**config.mk**
```make
export PLATFORM = ihp-sg13g2
export DESIGN_NAME = rgb2gray_stream
export DESIGN_NICKNAME = d
export VERILOG_FILES = /design/src/rtl/rgb2gray_stream.sv
export SDC_FILE = /design/constraint.sdc
export NUM_CORES = 1
export LEC_CHECK = 0
export BUFFER_PORTS_ARGS = -buffer_cell sg13g2_buf_4
export CAP_MARGIN = 20
export CELL_PAD_IN_SITES_DETAIL_PLACEMENT = 1
export CELL_PAD_IN_SITES_GLOBAL_PLACEMENT = 2
export CORE_ASPECT_RATIO = 0.6
export CORE_MARGIN = 20
export CORE_UTILIZATION = 36
export CTS_CLUSTER_SIZE = 8
export DETAILED_ROUTE_END_ITERATION = 12
export PLACE_DENSITY = 0.83
export SLEW_MARGIN = 20
export SYNTH_ARGS = -nofsm -noshare
export SYNTH_HDL_FRONTEND = slang
export SYNTH_SLANG_ARGS = --single-unit
```
**constraint.sdc**
```tcl
create_clock -name Clk_i -period 2.98 [get_ports Clk_i]
set_input_delay 0 -clock Clk_i [delete_from_list [all_inputs] [get_ports Clk_i]]
set_output_delay 0 -clock Clk_i [all_outputs]
set_load 0.005 [all_outputs]
```
**src/rtl/rgb2gray_stream.sv**
```systemverilog
// Streaming RGB-to-gray converter: two-stage pipeline with valid/ready flow control,
// run-time mode select (average, luma, max, min) and frame sidebands kept in step with each pixel.
module rgb2gray_stream #(
    parameter int DATA_W  = 8,
    parameter int LUMA_WR = 77,
    parameter int LUMA_WG = 150,
    parameter int LUMA_WB = 29
) (
    input  logic              Clk_i,
    input  logic              Reset_ni,
    input  logic              Valid_i,
    output logic              Ready_o,
    input  logic [DATA_W-1:0] RedColor_i,
    input  logic [DATA_W-1:0] GreenColor_i,
    input  logic [DATA_W-1:0] BlueColor_i,
    input  logic [1:0]        Mode_i,
    input  logic              Sof_i,
    input  logic              Eol_i,
    output logic              Valid_o,
    input  logic              Ready_i,
    output logic [DATA_W-1:0] GrayColor_o,
    output logic              Sof_o,
    output logic              Eol_o,
    output logic [31:0]       PixelCount_o
);

    localparam int SUM_W  = DATA_W + 2;
    localparam int LUMA_W = DATA_W + 9;

    typedef enum logic [1:0] {
        MODE_AVG  = 2'd0,
        MODE_LUMA = 2'd1,
        MODE_MAX  = 2'd2,
        MODE_MIN  = 2'd3
    } mode_t;

    logic              en;
    logic              accept;

    logic [DATA_W-1:0] maxRgb;
    logic [DATA_W-1:0] minRgb;
    logic [SUM_W-1:0]  inSum;
    logic [LUMA_W-1:0] inLuma;

    logic              s1Valid;
    logic [SUM_W-1:0]  s1Sum;
    logic [LUMA_W-1:0] s1Luma;
    logic [DATA_W-1:0] s1Max;
    logic [DATA_W-1:0] s1Min;
    mode_t             s1Mode;
    logic              s1Sof;
    logic              s1Eol;

    logic [SUM_W-1:0]  avgFull;
    logic [LUMA_W-1:0] lumaFull;
    logic [DATA_W-1:0] grayNext;

    // The whole pipeline advances together unless a held output is still waiting for downstream.
    assign en      = !Valid_o || Ready_i;
    assign Ready_o = en;
    assign accept  = Valid_i && en;

    always_comb begin
        maxRgb = RedColor_i;
        minRgb = RedColor_i;
        if (GreenColor_i > maxRgb) maxRgb = GreenColor_i;
        if (BlueColor_i  > maxRgb) maxRgb = BlueColor_i;
        if (GreenColor_i < minRgb) minRgb = GreenColor_i;
        if (BlueColor_i  < minRgb) minRgb = BlueColor_i;
    end

    assign inSum  = SUM_W'(RedColor_i) + SUM_W'(GreenColor_i) + SUM_W'(BlueColor_i);
    assign inLuma = LUMA_W'(LUMA_WR) * LUMA_W'(RedColor_i)
                  + LUMA_W'(LUMA_WG) * LUMA_W'(GreenColor_i)
                  + LUMA_W'(LUMA_WB) * LUMA_W'(BlueColor_i)
                  + LUMA_W'(128);

    // Stage 1 captures every candidate result so stage 2 is only a divide and a mux.
    always_ff @(posedge Clk_i or negedge Reset_ni) begin
        if (!Reset_ni) begin
            s1Valid <= 1'b0;
            s1Sum   <= '0;
            s1Luma  <= '0;
            s1Max   <= '0;
            s1Min   <= '0;
            s1Mode  <= MODE_AVG;
            s1Sof   <= 1'b0;
            s1Eol   <= 1'b0;
        end else if (en) begin
            s1Valid <= accept;
            if (accept) begin
                s1Sum  <= inSum;
                s1Luma <= inLuma;
                s1Max  <= maxRgb;
                s1Min  <= minRgb;
                s1Mode <= mode_t'(Mode_i);
                s1Sof  <= Sof_i;
                s1Eol  <= Eol_i;
            end
        end
    end

    // Division by a constant 3 stays exact; the shift-and-add approximation is off by one on some sums.
    assign avgFull  = s1Sum / SUM_W'(3);
    assign lumaFull = s1Luma >> 8;

    always_comb begin
        grayNext = '0;
        case (s1Mode)
            MODE_AVG:  grayNext = avgFull[DATA_W-1:0];
            MODE_LUMA: grayNext = lumaFull[DATA_W-1:0];
            MODE_MAX:  grayNext = s1Max;
            MODE_MIN:  grayNext = s1Min;
            default:   grayNext = '0;
        endcase
    end

    always_ff @(posedge Clk_i or negedge Reset_ni) begin
        if (!Reset_ni) begin
            Valid_o     <= 1'b0;
            GrayColor_o <= '0;
            Sof_o       <= 1'b0;
            Eol_o       <= 1'b0;
        end else if (en) begin
            Valid_o <= s1Valid;
            if (s1Valid) begin
                GrayColor_o <= grayNext;
                Sof_o       <= s1Sof;
                Eol_o       <= s1Eol;
            end
        end
    end

    // Counts delivered pixels; a start-of-frame pixel restarts the count at one.
    always_ff @(posedge Clk_i or negedge Reset_ni) begin
        if (!Reset_ni) begin
            PixelCount_o <= '0;
        end else if (Valid_o && Ready_i) begin
            if (Sof_o) PixelCount_o <= 32'd1;
            else       PixelCount_o <= PixelCount_o + 32'd1;
        end
    end

    lumaRange : assert property (@(posedge Clk_i) disable iff (!Reset_ni)
        (s1Valid && s1Mode == MODE_LUMA) |-> (lumaFull[LUMA_W-1:DATA_W] == '0));

    avgRange : assert property (@(posedge Clk_i) disable iff (!Reset_ni)
        (s1Valid && s1Mode == MODE_AVG) |-> (avgFull[SUM_W-1:DATA_W] == '0));

endmodule

```
== After elaboration in Yosys (flattened, before gate mapping) ==
Cells that the tools add are included.

* Div/mod/pow operators: 1
* Multipliers: 3
* Magnitude comparators: 4
* Multiplexer cells: 6
* Reductions and logical operators: 7
* Add/sub/neg operators: 6
* Equality and inequality tests: 3

{| class="wikitable"
|+ Operators by type and width
! operator !! number
|-
| 32-bit by 1-bit adder with 32-bit output (second input constant) || 1
|-
| 32-bit two-way mux || 1
|-
| 8-bit two-way mux || 4
|-
| 8-bit case mux with 4 select lines || 1
|-
| 7-bit by 8-bit multiplier with 15-bit output (first input constant) || 2
|-
| 15-bit by 16-bit adder with 16-bit output || 1
|-
| 16-bit by 13-bit adder with 16-bit output || 1
|-
| 16-bit by 8-bit adder with 16-bit output (second input constant) || 1
|-
| 8-bit greater-than comparator || 2
|-
| 8-bit less-than comparator || 2
|-
| 5-bit by 8-bit multiplier with 13-bit output (first input constant) || 1
|-
| 9-bit by 8-bit adder with 10-bit output || 1
|-
| 10-bit by 2-bit divider with 10-bit output (second input constant) || 1
|-
| 8-bit by 8-bit adder with 9-bit output || 1
|-
| 2-bit equality test (second input constant) || 2
|-
| 2-bit AND reduction || 2
|-
| 2-bit by 1-bit equality test with 1-bit output (second input constant) || 1
|-
| 1-bit logical AND || 2
|-
| 2-bit zero test || 1
|-
| 1-bit zero test || 1
|-
| 1-bit logical OR || 1
|}

* Flip-flop bits (word level): 90
* Word-level logic and storage cells: 43
* Output and inout port bits: 44

== Depth between registers and ports, before layout ==
Gate-level depths: netlist of the first run.

* Word-level depth: 4
* Depth in mapped cells: 27
* Gate-level depth less buffers: 17

== Worst setup path before layout of the first run ==
OpenSTA, ideal clock, no wires.

* Path type: register -> register
* From: register PixelCount_o[1]
* To: register PixelCount_o[31]
* Clock period less this slack: 3167 ps
* Setup slack: -187 ps
* Arrival: 3045 ps
* Stages on the path, launching flop included: 28
* Setup time: 122 ps
* Cells stage by stage: dfrbpq_1 > buf_8 > and4_1 > buf_4 > and4_1 > buf_4 > and4_1 > buf_4 > and3_2 > and2_1 > buf_2 > and3_2 > buf_4 > and3_2 > and2_1 > buf_4 > and3_2 > buf_4 > and3_2 > and2_1 > buf_4 > and3_2 > and2_1 > buf_4 > nand3_1 > nor2b_1 > o21ai_1 > o21ai_1

* Cells in the longest elaborated chain, start to end: 2

{| class="wikitable"
|+ Ends and longest elaborated chain
! item !! RTL line !! source
|-
| start, declared || 24 || <nowiki>output logic [31:0] PixelCount_o</nowiki>
|-
| start signal, assigned || 140 || <nowiki>else PixelCount_o <= PixelCount_o + 32'd1;</nowiki>
|-
| 32-bit by 1-bit adder with 32-bit output || 140 ||
|-
| 32-bit two-way mux || 139 || <nowiki>if (Sof_o) PixelCount_o <= 32'd1;</nowiki>
|}

No other way between the ends.
A chain may end at the register's enable or synchronous reset.

== Final worst setup path of the first run ==
* From: register PixelCount_o[3]
* To: register PixelCount_o[31]

Same word-level chain as after synthesis.

==> results of run 1 <==
==> timing repair <==
item | 4_1_cts | 5_1_grt
resized for setup | 0 | 58
hold buffers | 6 | 0
endpoints found under the setup margin | 0 | 7
endpoints found under the hold margin | 6 | 0
setup buffers | 0 | 49
==> stage by stage <==
step                      cell area, µm²  power [µW]  setup WS (ps)  cells
after global routing               24300        7760          -77.0   2012
after detailed placement           22700        5810           -149   1926
after global placement             22700        5650          -71.9   1926
after floorplan                    21300        4790           -131   1747
final                              24300        7240            147   2012
after CTS                          23600        7070           65.3   1963
==> cell families after synthesis <==
| kind of cell | synth area share [%] |
|---|---|
| and+or+nand+nor | 28.6 |
| AOI/OAI and AO/OA | 22.7 |
| buffers and inverters | 12.0 |
| xor gates and xnor gates | 10.5 |
| DFF | 18.9 |
| muxes | 7.34 |
==> worst max-delay path: cells and delay by family (launching register included) <==
family / cells / cell delay [ps]
compound gates: 2 / 170
simple gates: 15 / 2340
flops: 1 / 210
==> worst paths after layout <==
check / slack [ps] / cells after the start / end / start
max: 150 / 17 / PixelCount_o[31]$_DFFE_PN0P_ / PixelCount_o[3]$_DFFE_PN0P_
min: 110 / 3 / s1Luma[11]$_DFFE_PN0P_ / Valid_i
max reg2reg: 150 / 17 / PixelCount_o[31]$_DFFE_PN0P_ / PixelCount_o[3]$_DFFE_PN0P_
min reg2reg: 310 / 2 / s1Max[6]$_DFFE_PN0P_ / s1Max[6]$_DFFE_PN0P_
max in group asynchronous: 1830 / 5 / PixelCount_o[27]$_DFFE_PN0P_ / Reset_ni
min in group asynchronous: 350 / 2 / GrayColor_o[2]$_DFFE_PN0P_ / Reset_ni
==> area by class of cell <==
cell class / instances / area, µm²
Fill cell: 4408 / 33600
Multi-Input combinational cell: 1389 / 14800
Timing Repair Buffer: 466 / 4390
Sequential cell: 82 / 4020
Clock buffer: 17 / 771
Inverter: 44 / 254
Clock inverter: 14 / 76.2
==> report_power, final <==
part           switching (µW)  total, µW  internal [µW]
registers                 149       1990           1840
logic                    2240       4030           1790
clock network             389       1230            836
total                    2780       7240           4470
==> registers in the layout (all words and copies together) (netlist names), 2 cells and up <==
register      flops
GrayColor_o       8
s1Mode            2
s1Min             8
s1Sum            10
PixelCount_o     32
s1Luma            8
s1Max             8
==> Yosys cell counts (39+ instances only) <==
master / number / share of area [%]
o21ai_1: 212 / 9.1
nor2_1: 136 / 4.6
nand2_1: 163 / 5.6
buf_1: 142 / 4.9
nand3_1: 67 / 2.9
a21o_1: 43 / 2.6
buf_2: 50 / 2.1
a21oi_1: 141 / 6.0
mux2_1: 68 / 5.8
dfrbpq_1: 82 / 19
a22oi_1: 46 / 2.4
and2_1: 53 / 2.3
xnor2_1: 114 / 7.8
xor2_1: 39 / 2.7
==> layer usage <==
metal	vias to the layer above	track usage (%)
Metal2	6085	20.1
Metal1	6608	-
Metal4	8	0.0855
Metal3	139	17.2
Metal5	-	0.0503
==> impl_metrics.json, run 1 <==
{
  "p_leak_uw": 2.02,
  "grt_max_degree": 17,
  "cts.sinks": 82,
  "setup_viol": 0,
  "grt_use_total_pct": 9.29,
  "cts_buffer_depth": 2,
  "nets": 2032,
  "die_h_um": 228,
  "tightest_slew_ps": 370,
  "synthCells": 1747,
  "antenna_found_initial": 0,
  "drv_fanout": 1,
  "ys_ff_latch": 82,
  "peakVddDrop_mv": 6.26,
  "antenna_left": 0,
  "synthesis.area_mm2": 0.0212,
  "tns_ps": 0,
  "powerDensity_mw_per_mm2": 298,
  "cp_common_cell": "and3_2",
  "coreArea_mm2": 0.0580,
  "via_per_inst": 6.38,
  "final_util_pct": 42.0,
  "critPathLaunchType": "flop",
  "grt_pass1_wl_um": 90800,
  "layout-drive-gt1-share_pct": 10.8,
  "numCtsBuffers": 17,
  "die_area_mm2": 0.0806,
  "fin_crit_ps": 2830,
  "hp-class": "input port to flop",
  "violations": "fanout limit",
  "totalWireLength_um": 58900,
  "finalCritPeriodShare_pct": 95.1,
  "max_slew_margin_pct": 85.2,
  "tap_cells": 0,
  "fin_hold_ws_ps": 112,
  "final_cell_mix": "buf_1 (323), o21ai_1 (212), nand2_1 (160), nor2_1 (133), a21oi_1 (132)",
  "slew_violations": 0,
  "avgSynthCellArea_um2": 12.2,
  "path_cells": "and4_2, and4_1, and4_2, and3_2, and2_1, and3_2, and3_2, and2_1, and3_2, and3_2, and2_2, and3_2, and2_2, nand3_1, nor2b_1, o21ai_1, o21ai_1",
  "drc": 0,
  "crit_slowest_cell": "and4_2",
  "die_x_um": 353,
  "outcome": "finished with violations",
  "ys_seq_area_share_pct": 18.9,
  "final_common_cell": "buf_1",
  "cts_root_buf": "buf_16",
  "timing.critical_path.fanout_max": 5,
  "cts_tree": "done",
  "vias": 12800,
  "diodes": 0,
  "rows": 49,
  "synth_nets": 1779,
  "gr-total-overflow": 0,
  "metal2_length_um": 28500,
  "ys_warn_count": 1,
  "num_io_pins": 76,
  "h-tree-depth": 4,
  "required_ps": 3070,
  "fmax_ghz": 0.353,
  "start_util_pct": 36.6,
  "drt_iter0_markers": 652,
  "path_clk_slew_ps": 30,
  "highest_layer": "Metal5",
  "clk_latency_ps": 220,
  "io_buffers": 75,
  "dp_hpwl_um": 48300,
  "wl_per_cell_um": 29.2,
  "worst_ep_arrival_time_ps": 2930,
  "grt_pass1_vias": 13600,
  "finalClockSkew_ps": 14.1,
  "place_congestion": 0.496,
  "metal4WireLength_um": 609,
  "worst-setup-path-type": "flop to flop",
  "drtPass1Iterations": 4,
  "synthDistinctLibCells": 40,
  "hold_viol_final": 0,
  "cpPeakStageDelay_ps": 220,
  "worst_setup_path_end_kind": "flop",
  "metal3_length_um": 29600,
  "ys.flop_type": "dfrbpq_1",
  "drv_cap": 0,
  "areaGrowthSynthToFinish_pct": 14.7
}
Power figures use the tool's default switching activity.
==> run 2: changes to the inputs <==
==> constraint.sdc (replaced) <==
create_clock -name Clk_i -period 2.98 [get_ports Clk_i]
set_input_delay 0.149 -clock Clk_i [delete_from_list [all_inputs] [get_ports Clk_i]]
set_output_delay 0.149 -clock Clk_i [all_outputs]
set_load 0.005 [all_outputs]
==> impl_metrics.json, run 2 (same netlist as run 1, synthesis figures left out) <==
{
  "io_buffers": 75,
  "r2r_slack_ps": 170,
  "start_util_pct": 36.6,
  "grt_pass1_wl_um": 92200,
  "path_cells": "buf_16, buf_16, buf_8, and2_1, a22oi_1, a21o_1, and4_1, xnor2_1, buf_1, a21o_2, buf_1, a221oi_1, or4_1, nor3_2, nand4_1, buf_8, a221oi_1, o21ai_1, nand3_1, a22oi_1, buf_2, xnor2_1, o21ai_1",
  "worst_setup_path_end_kind": "flop",
  "outcome": "finished with violations",
  "crit_slowest_cell": "nand4_1",
  "tightest_slew_ps": 363,
  "h-tree-depth": 4,
  "hold_viol_final": 0,
  "antenna_left": 0,
  "antenna_found_initial": 0,
  "violations": "fanout limit",
  "num_io_pins": 76,
  "r2r_cells": 17,
  "setup_slack_ps": 80.7,
  "critPathLaunchType": "input port",
  "grt_pass1_vias": 13800,
  "cts_buffer_depth": 2,
  "coreArea_mm2": 0.0580,
  "top_register": "PixelCount_o",
  "via_per_inst": 6.23,
  "fmax_ghz": 0.345,
  "fillers": 4424,
  "fin_crit_ps": 2900,
  "finalInstanceArea_mm2": 0.0257,
  "required_ps": 3070,
  "finalCritPeriodShare_pct": 97.3,
  "tap_cells": 0,
  "fin_hold_ws_ps": 117,
  "grt_use_total_pct": 9.40,
  "rsz0062_at_grt": "true",
  "rows": 49,
  "worstSetupEndpoint": "s1Luma[13]$_DFFE_PN0P_",
  "drc": 0,
  "final_util_pct": 44.3,
  "cts.sinks": 82,
  "totalWireLength_um": 60200,
  "reg_top3": "PixelCount_o: 32 flops, s1Sum: 10 flops",
  "drtPass1Iterations": 4,
  "clk_latency_ps": 220,
  "cts_root_buf": "buf_16",
  "final_common_cell": "buf_1",
  "layout-drive-gt1-share_pct": 11.9,
  "crit_path_start": "GreenColor_i[0]",
  "finalClockSkew_ps": 10.3,
  "setup_viol": 0,
  "die_h_um": 228,
  "dp_hpwl_um": 49300,
  "powerDensity_mw_per_mm2": 291,
  "numCtsBuffers": 17,
  "drv_cap": 0,
  "worst-setup-path-type": "input port to flop",
  "gr-total-overflow": 0,
  "wl_per_cell_um": 28.2,
  "tns_ps": 0,
  "postCtsHoldBufs": 0,
  "largest_register_ffs": 32,
  "nets": 2154,
  "worst_ep_arrival_time_ps": 2980,
  "diodes": 0,
  "hp-class": "input port to asynchronous set/reset pin",
  "cpPeakStageDelay_ps": 240,
  "die_area_mm2": 0.0806,
  "grt_max_degree": 17,
  "die_x_um": 353,
  "slew_violations": 0,
  "path_clk_slew_ps": 20,
  "place_ws_ps": -295,
  "peakVddDrop_mv": 20.4,
  "r2r_end": "PixelCount_o[31]$_DFFE_PN0P_",
  "drv_fanout": 1,
  "p_leak_uw": 1.94,
  "final_cell_mix": "buf_1 (420), o21ai_1 (212), nand2_1 (160), a21oi_1 (132), nor2_1 (127)",
  "cts_tree": "done",
  "drt_iter0_markers": 665,
  "vias": 13300,
  "areaGrowthSynthToFinish_pct": 20.8,
  "place_area_mm2": 0.0236,
  "max_slew_margin_pct": 85.5,
  "r2r-start": "PixelCount_o[3]$_DFFE_PN0P_",
  "timing.critical_path.fanout_max": 7,
  "place_congestion": 0.491
}
[run 2: how the worst min path moves through the flow]
| stage | slack, ps | to | from | cells past startpoint |
|---|---|---|---|---|
| detailed placement | 290 | s1Min[6]$_DFFE_PN0P_ | s1Min[6]$_DFFE_PN0P_ | 2 |
| global route | 80 | s1Mode[0]$_DFFE_PN0P_ | Mode_i[0] | 2 |
| CTS | 70 | s1Mode[0]$_DFFE_PN0P_ | Mode_i[0] | 2 |
| global placement | 280 | s1Min[6]$_DFFE_PN0P_ | s1Min[6]$_DFFE_PN0P_ | 2 |
| floorplan | 250 | Eol_o$_DFFE_PN0P_ | Reset_ni | 0 |
| finish | 120 | GrayColor_o[2]$_DFFE_PN0P_ | Reset_ni | 1 |
[run 2: stage by stage]
stage | total power [µW] | std cells
final | 7450 | 2135
after global routing | 7970 | 2135
after CTS | 7210 | 2070
after detailed placement | 5920 | 2031
after global placement | 5740 | 2031
after floorplan | 4790 | 1747
[run 2: power by group]
part           internal [µW]  switching, µW
clock                    840            389
combinational           1930           2310
sequential              1840            142
total                   4610           2850
[run 2: layout make-up]
| class | instances | area, µm² | area share, % |
|---|---|---|---|
| clock buffers | 18 | 778 | 3.03 |
| clock inverters | 14 | 76.2 | 0.297 |
| inverters | 44 | 254 | 0.990 |
| multi-input cells | 1389 | 14800 | 57.8 |
| flip-flops and latches | 82 | 4020 | 15.7 |
| repair buffers | 588 | 5680 | 22.2 |
[run 2: per-layer routing]
layer,track usage [%],wire (µm)
Metal5,0,21
Metal4,0,1260
Metal2,20.8,29200
Metal3,17.2,29700
[run 2: critical path, delay by kind of cell]
family	cells	cell delay [ps]
buf+inv	7	660
xor+xnor	2	250
simple gates	6	950
compound gates	8	960
[run 2: repair_timing]
action / in CTS / in global routing
resized for setup: 2 / 90
setup endpoints to repair: 5 / 20
setup buffers: 7 / 66
pin swaps: 7 / 85
